### src/rtl/clock_divider_multi.sv
// -----------------------------------------------------------------------------
// clock_divider_multi
//   Multi-channel, run-time programmable clock/tick generator. Each channel
//   divides i_clk by a programmable period, drives a divided clock with a
//   programmable high time and a one-cycle tick at every period start.
//   New divisors are held in a shadow and only take effect at a period
//   boundary (sync, wrap or while disabled), so a write never produces a
//   truncated or stretched period.
//
// Ports
//   i_clk      system clock
//   rst        asynchronous reset, active low
//   i_en       per-channel run enable
//   i_sync     one-cycle pulse, restarts all enabled channels phase-aligned
//   i_wr       configuration write strobe
//   i_wr_ch    target channel of the write (out-of-range writes are ignored)
//   i_wr_div   new period in i_clk cycles (values below 2 are stored as 2)
//   i_wr_high  new high-phase length in i_clk cycles
//   o_clk      divided clocks (registered)
//   o_tick     one-cycle pulse at each period start (registered)
//   o_pending  shadow configuration written but not yet applied
// -----------------------------------------------------------------------------
module clock_divider_multi #(
  parameter int                NUM_CH      = 4,
  parameter int                DIV_W       = 16,
  parameter int                DEFAULT_DIV = 100,
  parameter logic [NUM_CH-1:0] REV_MASK    = '0,
  localparam int               CH_W        = (NUM_CH > 1) ? $clog2(NUM_CH) : 1
) (
  input  logic              i_clk,
  input  logic              rst,
  input  logic [NUM_CH-1:0] i_en,
  input  logic              i_sync,
  input  logic              i_wr,
  input  logic [CH_W-1:0]   i_wr_ch,
  input  logic [DIV_W-1:0]  i_wr_div,
  input  logic [DIV_W-1:0]  i_wr_high,
  output logic [NUM_CH-1:0] o_clk,
  output logic [NUM_CH-1:0] o_tick,
  output logic [NUM_CH-1:0] o_pending
);

  localparam logic [DIV_W-1:0] DEF_DIV  = DIV_W'(DEFAULT_DIV);
  localparam logic [DIV_W-1:0] DEF_HIGH = DIV_W'(DEFAULT_DIV / 2);

  // Output level for counter value c: active while c < high, inverted on
  // channels whose idle level is 1.
  function automatic logic lvl(input logic [DIV_W-1:0] c,
                               input logic [DIV_W-1:0] high,
                               input logic             rev);
    return (c < high) ^ rev;
  endfunction

  logic [DIV_W-1:0]  cnt_q      [NUM_CH];
  logic [DIV_W-1:0]  cnt_d      [NUM_CH];
  logic [DIV_W-1:0]  div_act_q  [NUM_CH];
  logic [DIV_W-1:0]  div_act_d  [NUM_CH];
  logic [DIV_W-1:0]  high_act_q [NUM_CH];
  logic [DIV_W-1:0]  high_act_d [NUM_CH];
  logic [DIV_W-1:0]  div_sh_q   [NUM_CH];
  logic [DIV_W-1:0]  div_sh_d   [NUM_CH];
  logic [DIV_W-1:0]  high_sh_q  [NUM_CH];
  logic [DIV_W-1:0]  high_sh_d  [NUM_CH];
  logic [NUM_CH-1:0] pend_q, pend_d;
  logic [NUM_CH-1:0] clk_q, clk_d;
  logic [NUM_CH-1:0] tick_q, tick_d;

  // Shadow as it will be after this edge: a same-cycle write already counts,
  // which is how a write coinciding with an apply takes effect immediately.
  logic [DIV_W-1:0]  div_new  [NUM_CH];
  logic [DIV_W-1:0]  high_new [NUM_CH];
  logic [NUM_CH-1:0] wr_hit;
  logic [NUM_CH-1:0] wrap;
  logic [DIV_W-1:0]  wr_div_c;

  always_comb begin
    // NOTE: every variable gets a value before any branch so no latch is inferred.
    wr_div_c = (i_wr_div < DIV_W'(2)) ? DIV_W'(2) : i_wr_div;
    for (int k = 0; k < NUM_CH; k++) begin
      // i_wr_ch >= NUM_CH matches no channel, so such writes are dropped.
      wr_hit[k]     = i_wr && (32'(i_wr_ch) == k);
      div_new[k]    = wr_hit[k] ? wr_div_c  : div_sh_q[k];
      high_new[k]   = wr_hit[k] ? i_wr_high : high_sh_q[k];
      wrap[k]       = (cnt_q[k] == div_act_q[k] - DIV_W'(1));

      cnt_d[k]      = cnt_q[k] + DIV_W'(1);
      div_act_d[k]  = div_act_q[k];
      high_act_d[k] = high_act_q[k];
      div_sh_d[k]   = div_new[k];
      high_sh_d[k]  = high_new[k];
      pend_d[k]     = pend_q[k] | wr_hit[k];
      clk_d[k]      = lvl(cnt_q[k] + DIV_W'(1), high_act_q[k], REV_MASK[k]);
      tick_d[k]     = 1'b0;

      // Period boundary: disabled, sync or wrap. The active configuration
      // only ever changes here, with the counter going back to 0.
      if (!i_en[k] || i_sync || wrap[k]) begin
        cnt_d[k]      = '0;
        div_act_d[k]  = div_new[k];
        high_act_d[k] = high_new[k];
        pend_d[k]     = 1'b0;
        clk_d[k]      = i_en[k] ? lvl('0, high_new[k], REV_MASK[k]) : REV_MASK[k];
        // Sync restarts the phase without a tick; only a natural wrap ticks.
        tick_d[k]     = i_en[k] && !i_sync && wrap[k];
      end
    end
  end

  // NOTE: sequential state uses non-blocking assignments so every flop samples pre-edge values.
  always_ff @(posedge i_clk or negedge rst) begin
    if (!rst) begin
      // NOTE: shadows are ordinary flops (not RAM), so they reset with the rest of the state.
      for (int k = 0; k < NUM_CH; k++) begin
        cnt_q[k]      <= '0;
        div_act_q[k]  <= DEF_DIV;
        high_act_q[k] <= DEF_HIGH;
        div_sh_q[k]   <= DEF_DIV;
        high_sh_q[k]  <= DEF_HIGH;
      end
      pend_q <= '0;
      clk_q  <= REV_MASK;
      tick_q <= '0;
    end else begin
      for (int k = 0; k < NUM_CH; k++) begin
        cnt_q[k]      <= cnt_d[k];
        div_act_q[k]  <= div_act_d[k];
        high_act_q[k] <= high_act_d[k];
        div_sh_q[k]   <= div_sh_d[k];
        high_sh_q[k]  <= high_sh_d[k];
      end
      pend_q <= pend_d;
      clk_q  <= clk_d;
      tick_q <= tick_d;
    end
  end

  assign o_clk     = clk_q;
  assign o_tick    = tick_q;
  assign o_pending = pend_q;

endmodule

### config.mk
export PLATFORM = asap7
export DESIGN_NAME = clock_divider_multi
export DESIGN_NICKNAME = d
export VERILOG_FILES = /design/src/rtl/clock_divider_multi.sv
export SDC_FILE = /design/constraint.sdc
export NUM_CORES = 1
export LEC_CHECK = 0
export BUFFER_PORTS_ARGS = -buffer_cell BUFx4_ASAP7_75t_R
export CORE_ASPECT_RATIO = 1.1
export CORE_MARGIN = 1
export CORE_UTILIZATION = 38
export CORNER = BC
export CTS_BUF_LIST = BUFx4_ASAP7_75t_R BUFx8_ASAP7_75t_R
export CTS_CLUSTER_SIZE = 40
export DETAILED_ROUTE_END_ITERATION = 10
export HOLD_SLACK_MARGIN = 12.0
export PLACE_DENSITY_LB_ADDON = 0.3
export SLEW_MARGIN = 20
export SYNTH_ARGS = -nofsm -noshare
export SYNTH_HDL_FRONTEND = slang
export SYNTH_SLANG_ARGS = --single-unit
### constraint.sdc
# times in ps, capacitances in fF
create_clock -name i_clk -period 810 [get_ports i_clk]
set_input_delay 81 -clock i_clk [delete_from_list [all_inputs] [get_ports i_clk]]
set_output_delay 81 -clock i_clk [all_outputs]
set_load 10 [all_outputs]
### asap7_excerpts/config.mk
# Some lines of asap7/config.mk
# A value set with ?= is a default, which the design's own settings replace.
export DONT_USE_CELLS          = *x1p*_ASAP7* *xp*_ASAP7*
export DONT_USE_CELLS          += SDF* ICG*
export PLACE_DENSITY ?= 0.60
export MIN_ROUTING_LAYER       ?= M2
export MIN_CLK_ROUTING_LAYER   ?= M4
export MAX_ROUTING_LAYER       ?= M7
### asap7_excerpts/tech.lef
# Some lines of asap7/lef/asap7_tech_1x_201209.lef
LAYER M2
  TYPE ROUTING ;
  DIRECTION HORIZONTAL ;
  WIDTH 0.018 ;
  PITCH 0.045 0.036 ;
END M2
LAYER M3
  TYPE ROUTING ;
  DIRECTION VERTICAL ;
  PITCH 0.036 ;
  WIDTH 0.018 ;
END M3
LAYER M4
  TYPE ROUTING ;
  DIRECTION HORIZONTAL ;
  PITCH 0.048 ;
  WIDTH 0.024 ;
END M4
LAYER M5
  TYPE ROUTING ;
  DIRECTION VERTICAL ;
  PITCH 0.048 ;
  WIDTH 0.024 ;
END M5
LAYER M6
  TYPE ROUTING ;
  DIRECTION HORIZONTAL ;
  PITCH 0.064 ;
  WIDTH 0.032 ;
END M6
LAYER M7
  TYPE ROUTING ;
  DIRECTION VERTICAL ;
  PITCH 0.064 ;
  WIDTH 0.032 ;
  TYPE ROUTING ;
  DIRECTION VERTICAL ;
END M7
# Some lines of asap7/lef/asap7sc7p5t_28_R_1x_220121a.lef
SITE asap7sc7p5t
  CLASS CORE ;
  SIZE 0.054 BY 0.270 ;
END asap7sc7p5t
### asap7_excerpts/setRC.tcl
# Some lines of asap7/setRC.tcl
# kohm/um and fF/um, for estimates until the routed wires are extracted.
set_layer_rc -layer M2 -resistance 4.62311E-02 -capacitance 1.84542E-01
set_layer_rc -layer M3 -resistance 3.63251E-02 -capacitance 1.53955E-01
set_layer_rc -layer M4 -resistance 2.03083E-02 -capacitance 1.89434E-01
set_layer_rc -layer M5 -resistance 1.93005E-02 -capacitance 1.71593E-01
set_layer_rc -layer M6 -resistance 1.18619E-02 -capacitance 1.76146E-01
set_layer_rc -layer M7 -resistance 1.25311E-02 -capacitance 1.47030E-01
set_wire_rc -signal -resistance 3.23151E-02 -capacitance 1.73323E-01
set_wire_rc -clock -resistance 5.13971E-02 -capacitance 1.44549E-01
### asap7_excerpts/cells.lib
/* Parts of the Liberty data used for synthesis and timing (excerpt, values as in the source).
   Cells: for some kinds of gate, the type with the most total area after synthesis (run 1). Some
   cells of the worst setup path after layout (run 1) are included. Some of that path's arcs have
   their delay table, with only the index points near the path's slews and loads. Where several
   tables fit an arc's edges, the slowest sets its delay; tables that set no delay on this path are
   left out. All files have the units and conditions of the first. Other cells, attributes and
   tables are omitted. */
/* asap7/lib/NLDM/asap7sc7p5t_AO_RVT_FF_nldm_211120.lib.gz */
library (asap7sc7p5t_AO_RVT_FF_nldm_211120) {
  delay_model : table_lookup;
  capacitive_load_unit (1,ff);
  leakage_power_unit : "1pW";
  time_unit : "1ps";
  voltage_unit : "1V";
  nom_temperature : 0;
  nom_voltage : 0.77;
  operating_conditions (PVT_0P77V_0C) {
    process : 1;
    temperature : 0;
    voltage : 0.77;
  }
  lu_table_template (delay_template_7x7_x1) {
    variable_1 : input_net_transition;
    variable_2 : total_output_net_capacitance;
  }
  cell (AO211x2_ASAP7_75t_R) {
    area : 0.23328;
    pin (Y) {
      direction : output;
      function : "(A1 * A2) + (B) + (C)";
      max_capacitance : 92.16;
      timing () {
        related_pin : "A1";
        timing_sense : positive_unate;
        timing_type : combinational;
        cell_fall (delay_template_7x7_x1) {
          index_1 ("5, 10");
          index_2 ("1.44, 2.88");
          values ( \
            "16.9015, 19.3832", \
            "17.8614, 20.3371" \
          );
        }
      }
    }
    pin (A1) {
      direction : input;
      capacitance : 0.99904;
    }
    pin (A2) {
      direction : input;
      capacitance : 0.946684;
    }
    pin (B) {
      direction : input;
      capacitance : 0.903784;
    }
    pin (C) {
      direction : input;
      capacitance : 0.944065;
    }
  }
}
/* asap7/lib/NLDM/asap7sc7p5t_INVBUF_RVT_FF_nldm_220122.lib.gz */
library (asap7sc7p5t_INVBUF_RVT_FF_nldm_211120) {
  lu_table_template (delay_template_7x7_x1) {
    variable_1 : input_net_transition;
    variable_2 : total_output_net_capacitance;
  }
  cell (INVx2_ASAP7_75t_R) {
    area : 0.05832;
    pin (Y) {
      direction : output;
      function : "!A";
      max_capacitance : 92.16;
      timing () {
        related_pin : "A";
        timing_sense : negative_unate;
        timing_type : combinational;
        cell_rise (delay_template_7x7_x1) {
          index_1 ("160, 320");
          index_2 ("11.52, 23.04");
          values ( \
            "55.3843, 80.322", \
            "75.2637, 109.333" \
          );
        }
      }
    }
    pin (A) {
      direction : input;
      capacitance : 1.32045;
    }
  }
}
/* asap7/lib/NLDM/asap7sc7p5t_OA_RVT_FF_nldm_211120.lib.gz */
library (asap7sc7p5t_OA_RVT_FF_nldm_211120) {
  cell (OA21x2_ASAP7_75t_R) {
    area : 0.10206;
    leakage_power () {
      value : 118.393;
    }
    pin (Y) {
      direction : output;
      function : "(A1 * B) + (A2 * B)";
      max_capacitance : 92.16;
    }
    pin (A1) {
      direction : input;
      capacitance : 0.618357;
    }
    pin (A2) {
      direction : input;
      capacitance : 0.64849;
    }
    pin (B) {
      direction : input;
      capacitance : 0.636321;
    }
  }
}
/* asap7/lib/NLDM/asap7sc7p5t_SIMPLE_RVT_FF_nldm_211120.lib.gz */
library (asap7sc7p5t_SIMPLE_RVT_FF_nldm_250407) {
  lu_table_template (delay_template_7x7) {
    variable_1 : input_net_transition;
    variable_2 : total_output_net_capacitance;
  }
  cell (AND5x1_ASAP7_75t_R) {
    area : 0.11664;
    pin (Y) {
      direction : output;
      function : "(A * B * C * D * E)";
      max_capacitance : 368.64;
      timing () {
        related_pin : "B";
        timing_sense : positive_unate;
        timing_type : combinational;
        cell_fall (delay_template_7x7) {
          index_1 ("5, 10");
          index_2 ("5.76, 11.52");
          values ( \
            "26.2558, 39.6403", \
            "28.0011, 41.3929" \
          );
        }
      }
    }
    pin (A) {
      direction : input;
      capacitance : 0.565781;
    }
    pin (B) {
      direction : input;
      capacitance : 0.521039;
    }
    pin (C) {
      direction : input;
      capacitance : 0.519626;
    }
    pin (D) {
      direction : input;
      capacitance : 0.519304;
    }
    pin (E) {
      direction : input;
      capacitance : 0.560405;
    }
  }
  cell (NAND2x1_ASAP7_75t_R) {
    area : 0.08748;
    cell_leakage_power : 73.0228;
    leakage_power () {
      value : 73.0228;
    }
    pin (Y) {
      direction : output;
      function : "(!A) + (!B)";
      max_capacitance : 46.08;
    }
    pin (A) {
      direction : input;
      capacitance : 1.07898;
    }
    pin (B) {
      direction : input;
      capacitance : 1.08055;
    }
  }
  cell (OR3x2_ASAP7_75t_R) {
    area : 0.10206;
    pin (Y) {
      direction : output;
      function : "(A) + (B) + (C)";
      max_capacitance : 92.16;
      timing () {
        related_pin : "C";
        timing_sense : positive_unate;
        timing_type : combinational;
        cell_fall (delay_template_7x7) {
          index_1 ("5, 10, 20, 40");
          index_2 ("46.08, 92.16");
          values ( \
            "81.231, 134.858", \
            "82.1443, 135.765", \
            "83.8553, 137.487", \
            "86.976, 140.602" \
          );
        }
      }
    }
    pin (A) {
      direction : input;
      capacitance : 0.654571;
    }
    pin (B) {
      direction : input;
      capacitance : 0.613134;
    }
    pin (C) {
      direction : input;
      capacitance : 0.643408;
    }
  }
  cell (XNOR2x2_ASAP7_75t_R) {
    area : 0.16038;
    pin (Y) {
      direction : output;
      function : "(A * B) + (!A * !B)";
      max_capacitance : 92.16;
      timing () {
        related_pin : "B";
        timing_sense : negative_unate;
        timing_type : combinational;
        when : "!A";
        cell_fall (delay_template_7x7) {
          index_1 ("10, 20, 40, 80");
          index_2 ("1.44, 2.88, 5.76");
          values ( \
            "25.7601, 28.3497, 32.6001", \
            "27.6704, 30.2613, 34.5213", \
            "30.3133, 32.8804, 37.1038", \
            "34.0129, 36.5606, 40.8017" \
          );
        }
      }
    }
    pin (A) {
      direction : input;
      capacitance : 1.08224;
    }
    pin (B) {
      direction : input;
      capacitance : 1.01434;
    }
  }
}
/* asap7/lib/NLDM/asap7sc7p5t_SEQ_RVT_FF_nldm_220123.lib */
library (asap7sc7p5t_SEQ_RVT_FF_nldm_220123) {
  lu_table_template (delay_template_7x7) {
    variable_1 : input_net_transition;
    variable_2 : total_output_net_capacitance;
  }
  cell (DFFASRHQNx1_ASAP7_75t_R) {
    area : 0.37908;
    leakage_power () {
      value : 190.671;
    }
    pin (QN) {
      direction : output;
      function : "IQN";
      max_capacitance : 46.08;
      timing () {
        related_pin : "CLK";
        timing_sense : non_unate;
        timing_type : rising_edge;
        cell_rise (delay_template_7x7) {
          index_1 ("10, 20, 40");
          index_2 ("2.88, 5.76");
          values ( \
            "47.8334, 57.5094", \
            "50.5411, 60.2201", \
            "54.4694, 64.1477" \
          );
        }
      }
    }
    pin (CLK) {
      direction : input;
      capacitance : 0.503152;
    }
    pin (D) {
      direction : input;
      capacitance : 0.623429;
    }
    pin (RESETN) {
      direction : input;
      capacitance : 0.802909;
    }
    pin (SETN) {
      direction : input;
      capacitance : 1.16446;
    }
    ff (IQN,IQNN) {
      clear : "!SETN";
      clocked_on : "CLK";
      next_state : "!D";
      preset : "!RESETN";
    }
  }
}
# Word-level counts from Yosys, hierarchy flattened
# Index checks and enable logic that the tools add are counted.
# op_classes
mux	29
addsub	8
n_bitwise	4
eq_ne	7
reduce_logical	26
n_lt_le_gt_ge	9
# ops
op	n
$mux W16	13
$add A16 B1 Y16 const B	4
$eq A16 B16 Y1	4
$lt A1 B16 Y1 const A	4
$lt A16 B16 Y1	4
$sub A16 B1 Y16 const B	4
$lt A16 B2 Y1 const B	1
$mux W1	16
$logic_and A1 B1 Y1	12
$logic_or A1 B1 Y1	8
$logic_not A1 Y1	5
$eq A2 B2 Y1 const B	2
$or A1 B1 Y1	4
$eq A2 B1 Y1 const B	1
$logic_not A2 Y1	1
# word_totals
input_bits	42
regBits	332
word_cells	106

# Longest topological paths before layout
# Gate-level depths: netlist (run 1).
# logic_depth
depth_word	6
mapped_depth	11
depth_no_buf	8

# Least setup slack after synthesis (run 1)
# No wires, ideal clock.
# synth_timing
path_kind	reg2reg
startpoint	register cnt_q[48] (netlist name)
endpoint	register clk_q[0], in the netlist o_clk[0]
synth_period_minus_slack_ps	311.0
arrival_time_ps	305.1
t_required_ps	804.1
path_stages_with_launch	12
setup_slack_ps	499.0
cell_sequence	DFFASRHQNx1 > BUFx6f > OR4x1 > BUFx6f > OR3x1 > BUFx6f > OR3x4 > XOR2x2 > AOI221x1 > OA211x2 > OR5x1 > OA211x2
# synth_between
elab_chain_len	3
elab_cells_between_ends	5
cone_classes	add/sub (1); order compare (1); eq/ne (1); mux (1); reduce/logical (1)
# synth_rtl
item	line	source
start, declared	54	logic [DIV_W-1:0] cnt_q [NUM_CH];
start signal, assigned by index	125	cnt_q[k] <= cnt_d[k];
$add A16 B1 Y16 / $eq A16 B16 Y1 (equally long branches)	92, 84	
$lt A16 B16 Y1 / $logic_or A1 B1 Y1 (equally long branches)	51, 97	
$mux W1 (*)	97	if (!i_en[k] || i_sync || wrap[k]) begin
via clk_d[0]	65	logic [NUM_CH-1:0] clk_q, clk_d;
end signal, assigned	132	clk_q <= clk_d;
end, declared	65	
# Mark *: on every way through the listed nets, which the timed path passes. The rest lies on a longest branch.
# A chain may end at the register's enable or synchronous reset.

# The excerpt's cells in the synthesized netlist (run 1)
# synth_cell_usage
cell_type	n	total_area_um2
DFFASRHQNx1	332	125.855
OA21x2	154	15.717
NAND2x1	166	14.522
XNOR2x2	74	11.868
AND5x1	14	1.633
AO211x2	4	0.933
OR3x2	2	0.204
INVx2	1	0.058
types not in the excerpt (40)	1066	103.197
all cells	1813	273.987

# Cell delays on the worst setup path of the routed design (run 1)
# Loads are pin plus wire capacitance. Wire resistance can move a delay away from a plain table lookup.
# layout_launch
path_kind	reg2reg
launch_clock_arrival_ps	62.4
# layout_path_arcs
cell_type	arc	edges	wire_delay_in_ps	input_transition_ps	fanout	load_fF	cell_delay_ps	out_arrival_ps
DFFASRHQNx1	CLK->QN	rise->rise	0.0	10.9	6	5.50	56.7	119.1
AND4x1	A->Y	rise->rise	0.4	43.4	12	11.58	57.8	177.3
AND4x1	A->Y	rise->rise	3.0	77.9	3	3.27	40.6	220.9
XNOR2x2	B->Y	rise->fall	0.3	26.7	1	1.15	28.0	249.2
AO211x2	A1->Y	fall->fall	0.1	8.7	1	0.59	16.1	265.5
AND5x1	B->Y	fall->fall	0.0	5.6	2	1.50	16.5	282.0
OR3x2	C->Y	fall->fall	0.2	10.7	57	55.14	61.2	343.4
INVx2	A->Y	fall->rise	41.0	203.5	27	21.89	83.0	467.5
AND3x1	A->Y	rise->rise	3.7	121.3	1	0.83	32.0	503.1
# layout_path_end
arrival_time_ps	503.2
t_required_ps	858.7
setup_slack_ps	355.6

==> impl_metrics.tcl, run 1 <==
set metrics [dict create \
    status "complete, no violations" \
    crit_path_end_kind "flip-flop" \
    rr_worst_depth 8 \
    cts_resized 0 \
    r2r_slack_ps 356 \
    gp_congestion 0.580 \
    path_cells "AND4x1 > AND4x1 > XNOR2x2 > AO211x2 > AND5x1 > OR3x2 > INVx2 > AND3x1" \
    startpoint_type "flip-flop" \
    die-area_um2 833 \
    synthCells 1813 \
    yosysWarnings 1 \
    slew_violations 0 \
    hold_class "primary input to asynchronous set/reset pin" \
    viasPerCell 7.42 \
    yosys_register_bits 332 \
    clkLatencyLatePin_ps 64 \
    synth.distinct_cells 48 \
    r2r-end "cnt_q[30]$_DFF_PN0_" \
    grt_pass1_wl_um 8830 \
    yosysSeqAreaShare_pct 45.9 \
    grt_max_degree 106 \
    htreeDepth 2 \
    clkTransAtPathRegs_ps 11 \
    crit_type "flip-flop to flip-flop" \
    area_growth_pct 10.7 \
    grt_overflow 0 \
    skew_ps 4.19 \
    critPathRequiredTime_ps 859 \
    cts_setup_buffers 0 \
    nets 2183 \
    core_um2 717 \
    antennaDiodeCount 0 \
    path_max_fanout 57 \
    fmax_ghz 2.20 \
    slew_headroom_pct 21.0 \
    drcViolationCount 0 \
    setup_viol 0 \
    drtAntennaViolNets 0 \
    synth-main-ff-cell "DFFASRHQNx1" \
    tns_ps 0 \
    period_share_pct 56.1 \
    cts_root_buf "BUFx8" \
    cts_buffers 40 \
    fillers 3554 \
    start_util_pct 38.2 \
    hold_violations 0 \
    die_x_um 27.6 \
    cts_tree "done" \
    syn_area_per_cell_um2 0.151 \
    async_flop_share_pct 100 \
    drt-total-wl_um 5760 \
    vdd_drop_max_v 0.00145 \
    syn_area_um2 274 \
    grt.total_usage_pct 8.24 \
    finish.utilization_pct 42.3 \
    die_h_um 30.2 \
    cpMaxStageDelayCell "INVx2" \
    vias 18000 \
    ioPinCount 54 \
    dp_hpwl_um 4010 \
    hold_buffers 0 \
    worst_path_most_repeated_cell "AND4x1" \
    power_density_mw_per_mm2 5180 \
    r2r-start "div_act_q[16]$_DFFE_PN0P_" \
    p_leak_nw 149 \
    clkSinkCount 332 \
    drive_gt1_share_pct 29.1 \
    drtPass1Iterations 4 \
    worst_pin_slew_ps 253 \
    maxCapViolations 0 \
    critPathMaxStageDelay_ps 83 \
    fp-row-count 104 \
    grt_pass1_vias 16200 \
    cts_buffer_depth 3 \
    drt-wirelength-per-cell_um 2.38 \
    period_minus_slack_ps 454 \
    port_buffers 53 \
    rsz0062_at_grt "no" \
    arrival_ps 503 \
    drt_iter0_drc 433 \
]
## cells in the mapped netlist (6+ instances only)
cell	n	area share, %
AND2x2	112	3.6
AND3x1	61	1.9
AND4x1	32	1.2
AND5x1	14	0.60
AO21x1	156	5.0
AO22x1	10	0.48
AO32x1	10	0.43
AOI211x1	9	0.57
AOI21x1	21	0.89
AOI22x1	6	0.32
BUFx2	78	2.1
BUFx3	13	0.42
BUFx6f	12	0.64
DFFASRHQNx1	332	46
INVx1	122	1.9
NAND2x1	166	5.3
NAND3x1	8	0.47
NOR2x1	121	3.9
NOR3x1	24	1.4
OA211x2	28	1.2
OA21x2	154	5.7
OA22x2	10	0.53
OA31x2	11	0.88
OAI21x1	15	0.64
OR2x2	34	1.1
OR3x1	44	1.4
OR4x1	27	1.0
OR5x1	19	0.81
XNOR2x2	74	4.3
XOR2x2	47	2.8
## power by group
part	switching, W	internal [W]	total, W
clock	0.000222	0.000298	0.000520
combinational	0.000177	0.000189	0.000366
sequential	0.0000733	0.000611	0.000684
total	0.000472	0.00110	0.00157
## sequential cells by signal, summed over array words and instances (netlist names)
register / count
cnt_q: 64
div_act_q: 64
div_sh_q: 64
high_act_q: 64
high_sh_q: 64
o_clk: 4
o_pending: 4
o_tick: 4
## per-stage QoR
stage | hold WS (ps) | instance area [µm²] | worst slack, ps | std cells | total power, W
2_1_floorplan | 37.3 | 288 | 499 | 2144 | 0.000996
3_3_place_gp | 39.7 | 293 | 385 | 2360 | 0.00105
3_5_place_dp | 39.8 | 293 | 380 | 2360 | 0.00106
4_1_cts | 25.9 | 303 | 377 | 2424 | 0.00158
5_1_grt | 26.6 | 303 | 364 | 2424 | 0.00162
6_report | 28.5 | 303 | 356 | 2424 | 0.00157
## critical path, delay by kind of cell, from the launching register on
kind	cells	cell delay, ps
AOI/OAI and AO/OA	1	16
and+or+nand+nor	5	208
xor gates and xnor gates	1	28
buffers and inverters	1	83
DFF	1	57
## worst max path at each step
stage	from	to	slack, ps	cells past startpoint
floorplan	cnt_q[48]$_DFF_PN0_	o_clk[0]$_DFF_PN0_	499	11
finish	div_act_q[16]$_DFFE_PN0P_	cnt_q[30]$_DFF_PN0_	356	8
detailed placement	div_act_q[16]$_DFFE_PN0P_	cnt_q[30]$_DFF_PN0_	380	8
CTS	div_act_q[16]$_DFFE_PN0P_	cnt_q[30]$_DFF_PN0_	377	8
global route	div_act_q[16]$_DFFE_PN0P_	cnt_q[30]$_DFF_PN0_	364	8
global placement	div_act_q[16]$_DFFE_PN0P_	div_act_q[16]$_DFFE_PN0P_	385	8
## cells by family (layout without fill, tap and decap cells)
group                    after synthesis  after routing  synth area share (%)
XOR/XNOR                             121            121                  7.08
AND/OR/NAND/NOR                      674            674                  23.2
flip-flops                           332            332                  45.9
buffers and inverters                228            247                  5.20
adder cells (fa/ha/maj)                3              3                 0.144
AO/OA/AOI/OAI                        454            454                  18.4
other                                  1            332                0.0160
## layout make-up
class / count / area, µm² / share of cell area, %
Clock buffer: 58 / 9.42 / 3.11
Clock inverter: 6 / 0.394 / 0.130
Tap cell: 261 / 7.61 / 2.51
Sequential cell: 332 / 126 / 41.5
Tie cell: 332 / 14.5 / 4.79
Inverter: 123 / 5.39 / 1.78
Timing Repair Buffer: 60 / 6.21 / 2.05
Multi-Input combinational cell: 1252 / 134 / 44.1
## cell usage in the layout, fill, tap and decap left out, types with 8 or more instances in the layout
master / n
AND3x1: 61
OA31x2: 11
NAND3x1: 8
AND5x1: 14
OR2x2: 34
NOR2x1: 121
OAI21x1: 15
BUFx8: 49
OR3x1: 39
NOR3x1: 24
OR5x1: 19
OA21x2: 154
XNOR2x2: 74
OA22x2: 10
INVx1: 122
AO22x1: 10
NAND2x1: 166
AO32x1: 10
OA211x2: 28
DFFASRHQNx1: 332
AND4x1: 32
XOR2x2: 47
AO21x1: 156
BUFx4: 62
AOI21x1: 21
OR4x1: 27
AOI211x1: 9
AND2x2: 112
TIEHIx1: 332
## per-layer routing
metal | track usage, % | wire length (µm) | vias up
M1 | - | - | 6522
M2 | 19.5 | 2240 | 10500
M7 | 0 | 0 | -
M4 | 1.49 | 433 | 110
M3 | 17.5 | 2950 | 874
M5 | 1.60 | 133 | 0
M6 | 0 | 0 | 0
No activity file was read; power rests on OpenSTA's default activity.
==> run 2: changes to the inputs <==
==> constraint.sdc (replaced) <==
# times in ps, capacitances in fF
create_clock -name i_clk -period 460 [get_ports i_clk]
set_input_delay 46 -clock i_clk [delete_from_list [all_inputs] [get_ports i_clk]]
set_output_delay 46 -clock i_clk [all_outputs]
set_load 10 [all_outputs]
==> run 2 against run 1 <==
Combinational power rose by 78%. Total power grew 80%. Setup slack got worse by 270 ps. Fmax grew 20%. Non-clock buffer count up 52. Final cell count up 2.4%. Clock skew shrank 0.22 ps. Sequential power grew 75%.
==> impl_metrics.tcl, run 2 (synthesized netlist as in run 1, its figures left out) <==
set metrics [dict create \
    finish.utilization_pct 43.0 \
    hold_buffers 43 \
    htreeDepth 2 \
    cts_buffers 41 \
    slew_headroom_pct 50.0 \
    worst_pin_slew_ps 160 \
    status "complete, no violations" \
    hold_class "primary input to flip-flop" \
    nets 2236 \
    critPathRequiredTime_ps 510 \
    antennaDiodeCount 0 \
    slew_violations 0 \
    power_density_mw_per_mm2 9170 \
    cp-startpoint "div_act_q[1]$_DFFE_PN0P_" \
    cpMaxStageDelayCell "AND5x1" \
    r2r_slack_ps 82 \
    worst_path_most_repeated_cell "AND5x1" \
    tns_ps 0 \
    grt_pass1_vias 16200 \
    die-area_um2 833 \
    drtAntennaViolNets 0 \
    drt-wirelength-per-cell_um 2.33 \
    r2r-start "div_act_q[1]$_DFFE_PN0P_" \
    hold_ws_ps 17.8 \
    rsz0062_at_grt "no" \
    drive_gt1_share_pct 31.0 \
    grt_max_degree 81 \
    clkSinkCount 332 \
    maxCapViolations 0 \
    fp-row-count 104 \
    critPathMaxStageDelay_ps 64 \
    start_util_pct 38.2 \
    cts_tree "done" \
    setup_viol 0 \
    gp_congestion 0.571 \
    vias 18200 \
    path_cells "AND5x1 > AND5x1 > XNOR2x2 > OA211x2 > AND5x1 > OR3x2 > BUFx3 > NOR2x1 > AO21x1" \
    fillers 3465 \
    grt.total_usage_pct 8.28 \
    fin_area_um2 308 \
    fmax_ghz 2.65 \
    grt_overflow 0 \
    arrival_ps 428 \
    die_h_um 30.2 \
    crit_path_end_kind "flip-flop" \
    crit_type "flip-flop to flip-flop" \
    ioPinCount 54 \
    vdd_drop_max_v 0.00234 \
    p_leak_nw 153 \
    mostFrequentLayoutCells "332 x DFFASRHQNx1, 332 x TIEHIx1, 166 x NAND2x1, 156 x AO21x1, 154 x OA21x2" \
    core_um2 717 \
    cts_setup_buffers 0 \
    skew_ps 3.97 \
    post_dp_cell_area_um2 295 \
    drt_iter0_drc 453 \
    clkTransAtPathRegs_ps 12 \
    hold_violations 0 \
    drtPass1Iterations 4 \
    area_growth_pct 12.6 \
    clkLatencyLatePin_ps 66 \
    path_max_fanout 24 \
    startpoint_type "flip-flop" \
    grt_pass1_wl_um 8860 \
    port_buffers 53 \
    drt-total-wl_um 5780 \
    cts_buffer_depth 3 \
    cts_resized 0 \
    rr_worst_depth 9 \
    cts_root_buf "BUFx8" \
    critPathCapture "div_act_q[12]$_DFFE_PN0P_" \
    period_minus_slack_ps 378 \
    die_x_um 27.6 \
    drcViolationCount 0 \
    period_share_pct 82.1 \
    viasPerCell 7.31 \
    dp_hpwl_um 4050 \
    r2r-end "div_act_q[12]$_DFFE_PN0P_" \
    finalPower_w 0.00283 \
]
run 2: cell count changes in the layout (fill, tap and decap cells not counted):
cell / change
INVx5: +1
INVx3: +1
BUFx8: +3
BUFx2: +43
BUFx6f: +5
INVx2: -1
BUFx3: +4
BUFx4: +3
run 2: layout make-up:
type | instances | area, µm² | area share (%)
flip-flops and latches | 332 | 126 | 40.8
clock buffers | 64 | 10.2 | 3.32
inverters | 123 | 5.39 | 1.75
multi-input cells | 1252 | 134 | 43.4
tie cells | 332 | 14.5 | 4.71
repair buffers | 112 | 10.4 | 3.38
clock inverters | 7 | 0.510 | 0.165
well taps | 261 | 7.61 | 2.47
run 2: metal layers:
| layer | up-vias | track usage, % | share of wire [%] | wire [µm] |
|---|---|---|---|---|
| M1 | 6634 | - | - | - |
| M2 | 10500 | 19.6 | 38 | 2190 |
| M3 | 938 | 17.5 | 52 | 2980 |
| M4 | 117 | 1.41 | 8.0 | 461 |
| M5 | 0 | 1.70 | 2.6 | 148 |
| M6 | 0 | 0 | 0 | 0 |
| M7 | - | 0 | 0 | 0 |
run 2: critical path, delay by kind of cell, from the launching register on:
family,cells,cell delay [ps]
AOI/OAI and AO/OA,2,39
DFF,1,56
xor gates and xnor gates,1,25
and+or+nand+nor,5,191
buffers and inverters,1,40
run 2: how the worst min path moves through the flow:
stage	start	end	slack (ps)	cells after the start
3_5_place_dp	high_sh_q[39]$_DFF_PN0_	high_sh_q[39]$_DFF_PN0_	39	1
3_3_place_gp	high_sh_q[39]$_DFF_PN0_	high_sh_q[39]$_DFF_PN0_	39	1
4_1_cts	i_wr_ch[0]	high_sh_q[38]$_DFF_PN0_	12	3
6_report	i_wr_ch[0]	high_sh_q[38]$_DFF_PN0_	18	3
2_1_floorplan	rst	div_act_q[18]$_DFFE_PN1P_	20	0
5_1_grt	i_wr_ch[0]	high_sh_q[38]$_DFF_PN0_	14	3
run 2: metrics by stage:
step	setup WS, ps	instances
finish	82.3	2483
CTS	86.8	2483
detailed placement	90.1	2369
global placement	92.7	2369
global route	73.4	2483
floorplan	149	2144
run 2: report_power, final:
| group | internal, W | switching (W) | leakage (nW) |
|---|---|---|---|
| registers | 0.00107 | 0.000129 | 39.1 |
| clock network | 0.000571 | 0.000404 | 9.09 |
| logic | 0.000336 | 0.000314 | 105 |
| total | 0.00198 | 0.000847 | 153 |
==> run 3: changes to the inputs <==
--- a/config.mk
+++ b/config.mk
@@ -5,6 +5,7 @@
 export SDC_FILE = /design/constraint.sdc
 export NUM_CORES = 1
 export LEC_CHECK = 0
+export ABC_AREA = 1
 export BUFFER_PORTS_ARGS = -buffer_cell BUFx4_ASAP7_75t_R
 export CORE_ASPECT_RATIO = 1.1
 export CORE_MARGIN = 1
==> constraint.sdc (replaced) <==
# times in ps, capacitances in fF
create_clock -name i_clk -period 320 [get_ports i_clk]
set_input_delay 32 -clock i_clk [delete_from_list [all_inputs] [get_ports i_clk]]
set_output_delay 32 -clock i_clk [all_outputs]
set_load 10 [all_outputs]
==> run 3 against run 2 <==
Non-clock buffer count is 87 higher. Clock power rose by 41%. Sequential cell count stayed put. Fmax grew 19%. Worst hold slack got worse by 4.5 ps. Critical endpoint is now div_act_q[29]$_DFFE_PN0P_. Largest cell class unchanged.
==> impl_metrics.tcl, run 3 <==
set metrics [dict create \
    yosys_register_bits 332 \
    gp_congestion 0.587 \
    rsz0062_at_grt "yes" \
    port_buffers 53 \
    cts_buffer_depth 3 \
    antennaDiodeCount 0 \
    grt_max_degree 58 \
    core_um2 793 \
    synthCells 2147 \
    drcViolationCount 0 \
    grt_pass1_vias 18100 \
    drt_iter0_drc 303 \
    slew_violations 0 \
    skew_ps 3.88 \
    syn_area_um2 305 \
    viasPerCell 6.70 \
    drt-wirelength-per-cell_um 2.19 \
    clkLatencyLatePin_ps 66 \
    crit_path_end_kind "flip-flop" \
    drtPass1Iterations 4 \
    worst_pin_slew_ps 176 \
    clkSinkCount 332 \
    async_flop_share_pct 100 \
    yosys.area.top_type_share_pct 41.3 \
    cp_top_family "simple AND/OR/NAND/NOR gates" \
    worst_path_most_repeated_cell "NAND2x2" \
    p_leak_nw 172 \
    dp_hpwl_um 4580 \
    nets 2669 \
    dr_wl_m4_um 424 \
    grt_pass1_wl_um 9850 \
    vdd_drop_max_v 0.00342 \
    worst-path-buf-inv 3 \
    synth-main-ff-cell "DFFASRHQNx1" \
    cts_buffers 40 \
    htreeDepth 2 \
    fillers 3970 \
    synth_most_common_cell "NOR2x1" \
    drt-total-wl_um 6430 \
    die-area_um2 920 \
    power_density_mw_per_mm2 12500 \
    path_max_fanout 37 \
    final_common_cell "NOR2x1" \
    area_growth_pct 14.2 \
    die_x_um 29.0 \
    critPathMaxStageDelay_ps 50 \
    hold_violations 0 \
    synthTopCellsByArea "DFFASRHQNx1 41%, NOR2x1 9.7%, NAND2x1 9.6%" \
    hold_class "primary input to asynchronous set/reset pin" \
    vias 19600 \
    critPathRequiredTime_ps 377 \
    status "complete, no violations" \
    clkTransAtPathRegs_ps 12 \
    route.m3.wl_um 3600 \
    start_util_pct 38.4 \
    yosysWarnings 1 \
    setup_viol 0 \
    grt.total_usage_pct 8.47 \
    die_h_um 31.7 \
    cts_root_buf "BUFx8" \
    cpMaxStageDelayCell "DFFASRHQNx1" \
    syn_area_per_cell_um2 0.142 \
    path_cells "NAND2x1 > NOR2x2 > NAND2x2 > BUFx6f > INVx2 > NAND2x1 > XOR2x2 > NAND3x1 > NOR2x1 > NAND2x2 > OAI21x1 > BUFx24 > NAND2x2 > OAI21x1" \
    ioPinCount 54 \
    drtAntennaViolNets 0 \
    cts_tree "done" \
    slew_headroom_pct 44.9 \
    crit_type "flip-flop to flip-flop" \
    arrival_ps 374 \
    period_share_pct 99.1 \
    maxCapViolations 0 \
    finalPower_w 0.00435 \
    yosys.area.top_type "DFFASRHQNx1" \
    fmax_ghz 3.15 \
    synth.distinct_cells 38 \
    drive_gt1_share_pct 19.7 \
    yosysSeqAreaShare_pct 41.3 \
    period_minus_slack_ps 317 \
    mostFrequentLayoutCells "337 x NOR2x1, 332 x DFFASRHQNx1, 332 x TIEHIx1, 326 x NAND2x1, 221 x INVx1" \
    grt_overflow 0 \
    fp-row-count 109 \
    wl_m2_um 2210 \
    synth_common_cells "337 x NOR2x1, 333 x NAND2x1, 332 x DFFASRHQNx1" \
    hold_ws_ps 13.3 \
    startpoint_type "flip-flop" \
]
==> run 3: cell count changes after synthesis, sizes merged, moves of 48 or more <==
cell	before	now
NOR2	121	349
AND2	112	41
NAND3	8	58
AND3	61	13
OA21	154	10
XNOR2	74	26
AOI21	21	88
INV	123	227
NAND2	166	365
OAI21	15	217
OR3	50	2
==> run 3: worst reg2reg max path: cells and delay by family (launching register included) <==
family / cells / stage delay [ps]
AND/OR/NAND/NOR: 8 / 156
XOR/XNOR: 1 / 21
buffers and inverters: 3 / 52
flip-flops: 1 / 50
AO/OA/AOI/OAI: 2 / 30
==> run 3: path summary, 6_finish.rpt <==
check / start / end / slack [ps] / depth (start not counted)
min in group i_clk: i_wr_div[0] / div_sh_q[48]$_DFF_PN0_ / 17 / 4
worst max-delay path: div_act_q[19]$_DFFE_PN0P_ / div_act_q[29]$_DFFE_PN0P_ / 3 / 14
worst min-delay path: rst / div_sh_q[44]$_DFF_PN0_ / 13 / 4
max in group asynchronous: rst / high_sh_q[11]$_DFF_PN0_ / 167 / 6
worst min register to register: high_act_q[16]$_DFFE_PN0P_ / high_act_q[16]$_DFFE_PN0P_ / 38 / 1
worst max register to register: div_act_q[19]$_DFFE_PN0P_ / div_act_q[29]$_DFFE_PN0P_ / 3 / 14
==> run 3: cells by family after synthesis <==
group,after synthesis,share of synthesized area (%)
adder cells (fa/ha/maj),6,0.258
other,1,0.0143
AO/OA/AOI/OAI,476,16.9
buffers and inverters,319,6.22
XOR/XNOR,119,6.28
AND/OR/NAND/NOR,894,29.0
flip-flops,332,41.3
==> run 3: what timing repair did <==
action	in CTS	in global routing
endpoints found under the setup margin	0	33
hold endpoints to repair	286	0
setup buffers	0	4
hold buffers	76	0
gates resized for setup	0	8
==> run 3: power by group <==
part / internal [W] / total [W] / leakage [nW] / switching (W)
clock network: 0.000782 / 0.00137 / 8.70 / 0.000587
registers: 0.00148 / 0.00165 / 37.2 / 0.000177
logic: 0.000561 / 0.00133 / 127 / 0.000769
total: 0.00282 / 0.00435 / 172 / 0.00153
==> run 3: layer usage <==
metal | GRT usage [%] | part of all wire, % | up-vias
M4 | 1.22 | 6.6 | 130
M5 | 1.87 | 3.0 | 0
M2 | 18.2 | 34 | 11300
M1 | - | - | 7417
M3 | 19.5 | 56 | 746
M6 | 0 | 0 | 0
M7 | 0 | 0 | -
==> run 3: final cells by class <==
cell class,instances,area (µm²),share of cell area [%]
repair buffers,199,18.8,5.41
clock inverters,9,0.627,0.180
flip-flops and latches,332,126,36.2
inverters,227,10.0,2.88
clock buffers,62,9.75,2.80
well taps,273,7.96,2.29
multi-input cells,1495,161,46.1
tie cells,332,14.5,4.17
==> run 3: per-stage QoR <==
step / worst slack (ps) / utilization [%] / cells / instance area (µm²) / TNS, ps
finish: 2.81 / 43.9 / 2929 / 348 / 0
global route: -0.775 / 43.9 / 2929 / 348 / -1.17
CTS: 9.74 / 43.8 / 2925 / 347 / 0
detailed placement: 13.0 / 41.8 / 2778 / 331 / 0
global placement: 17.5 / 41.8 / 2778 / 331 / 0
floorplan: 25.4 / - / 2478 / 319 / 0
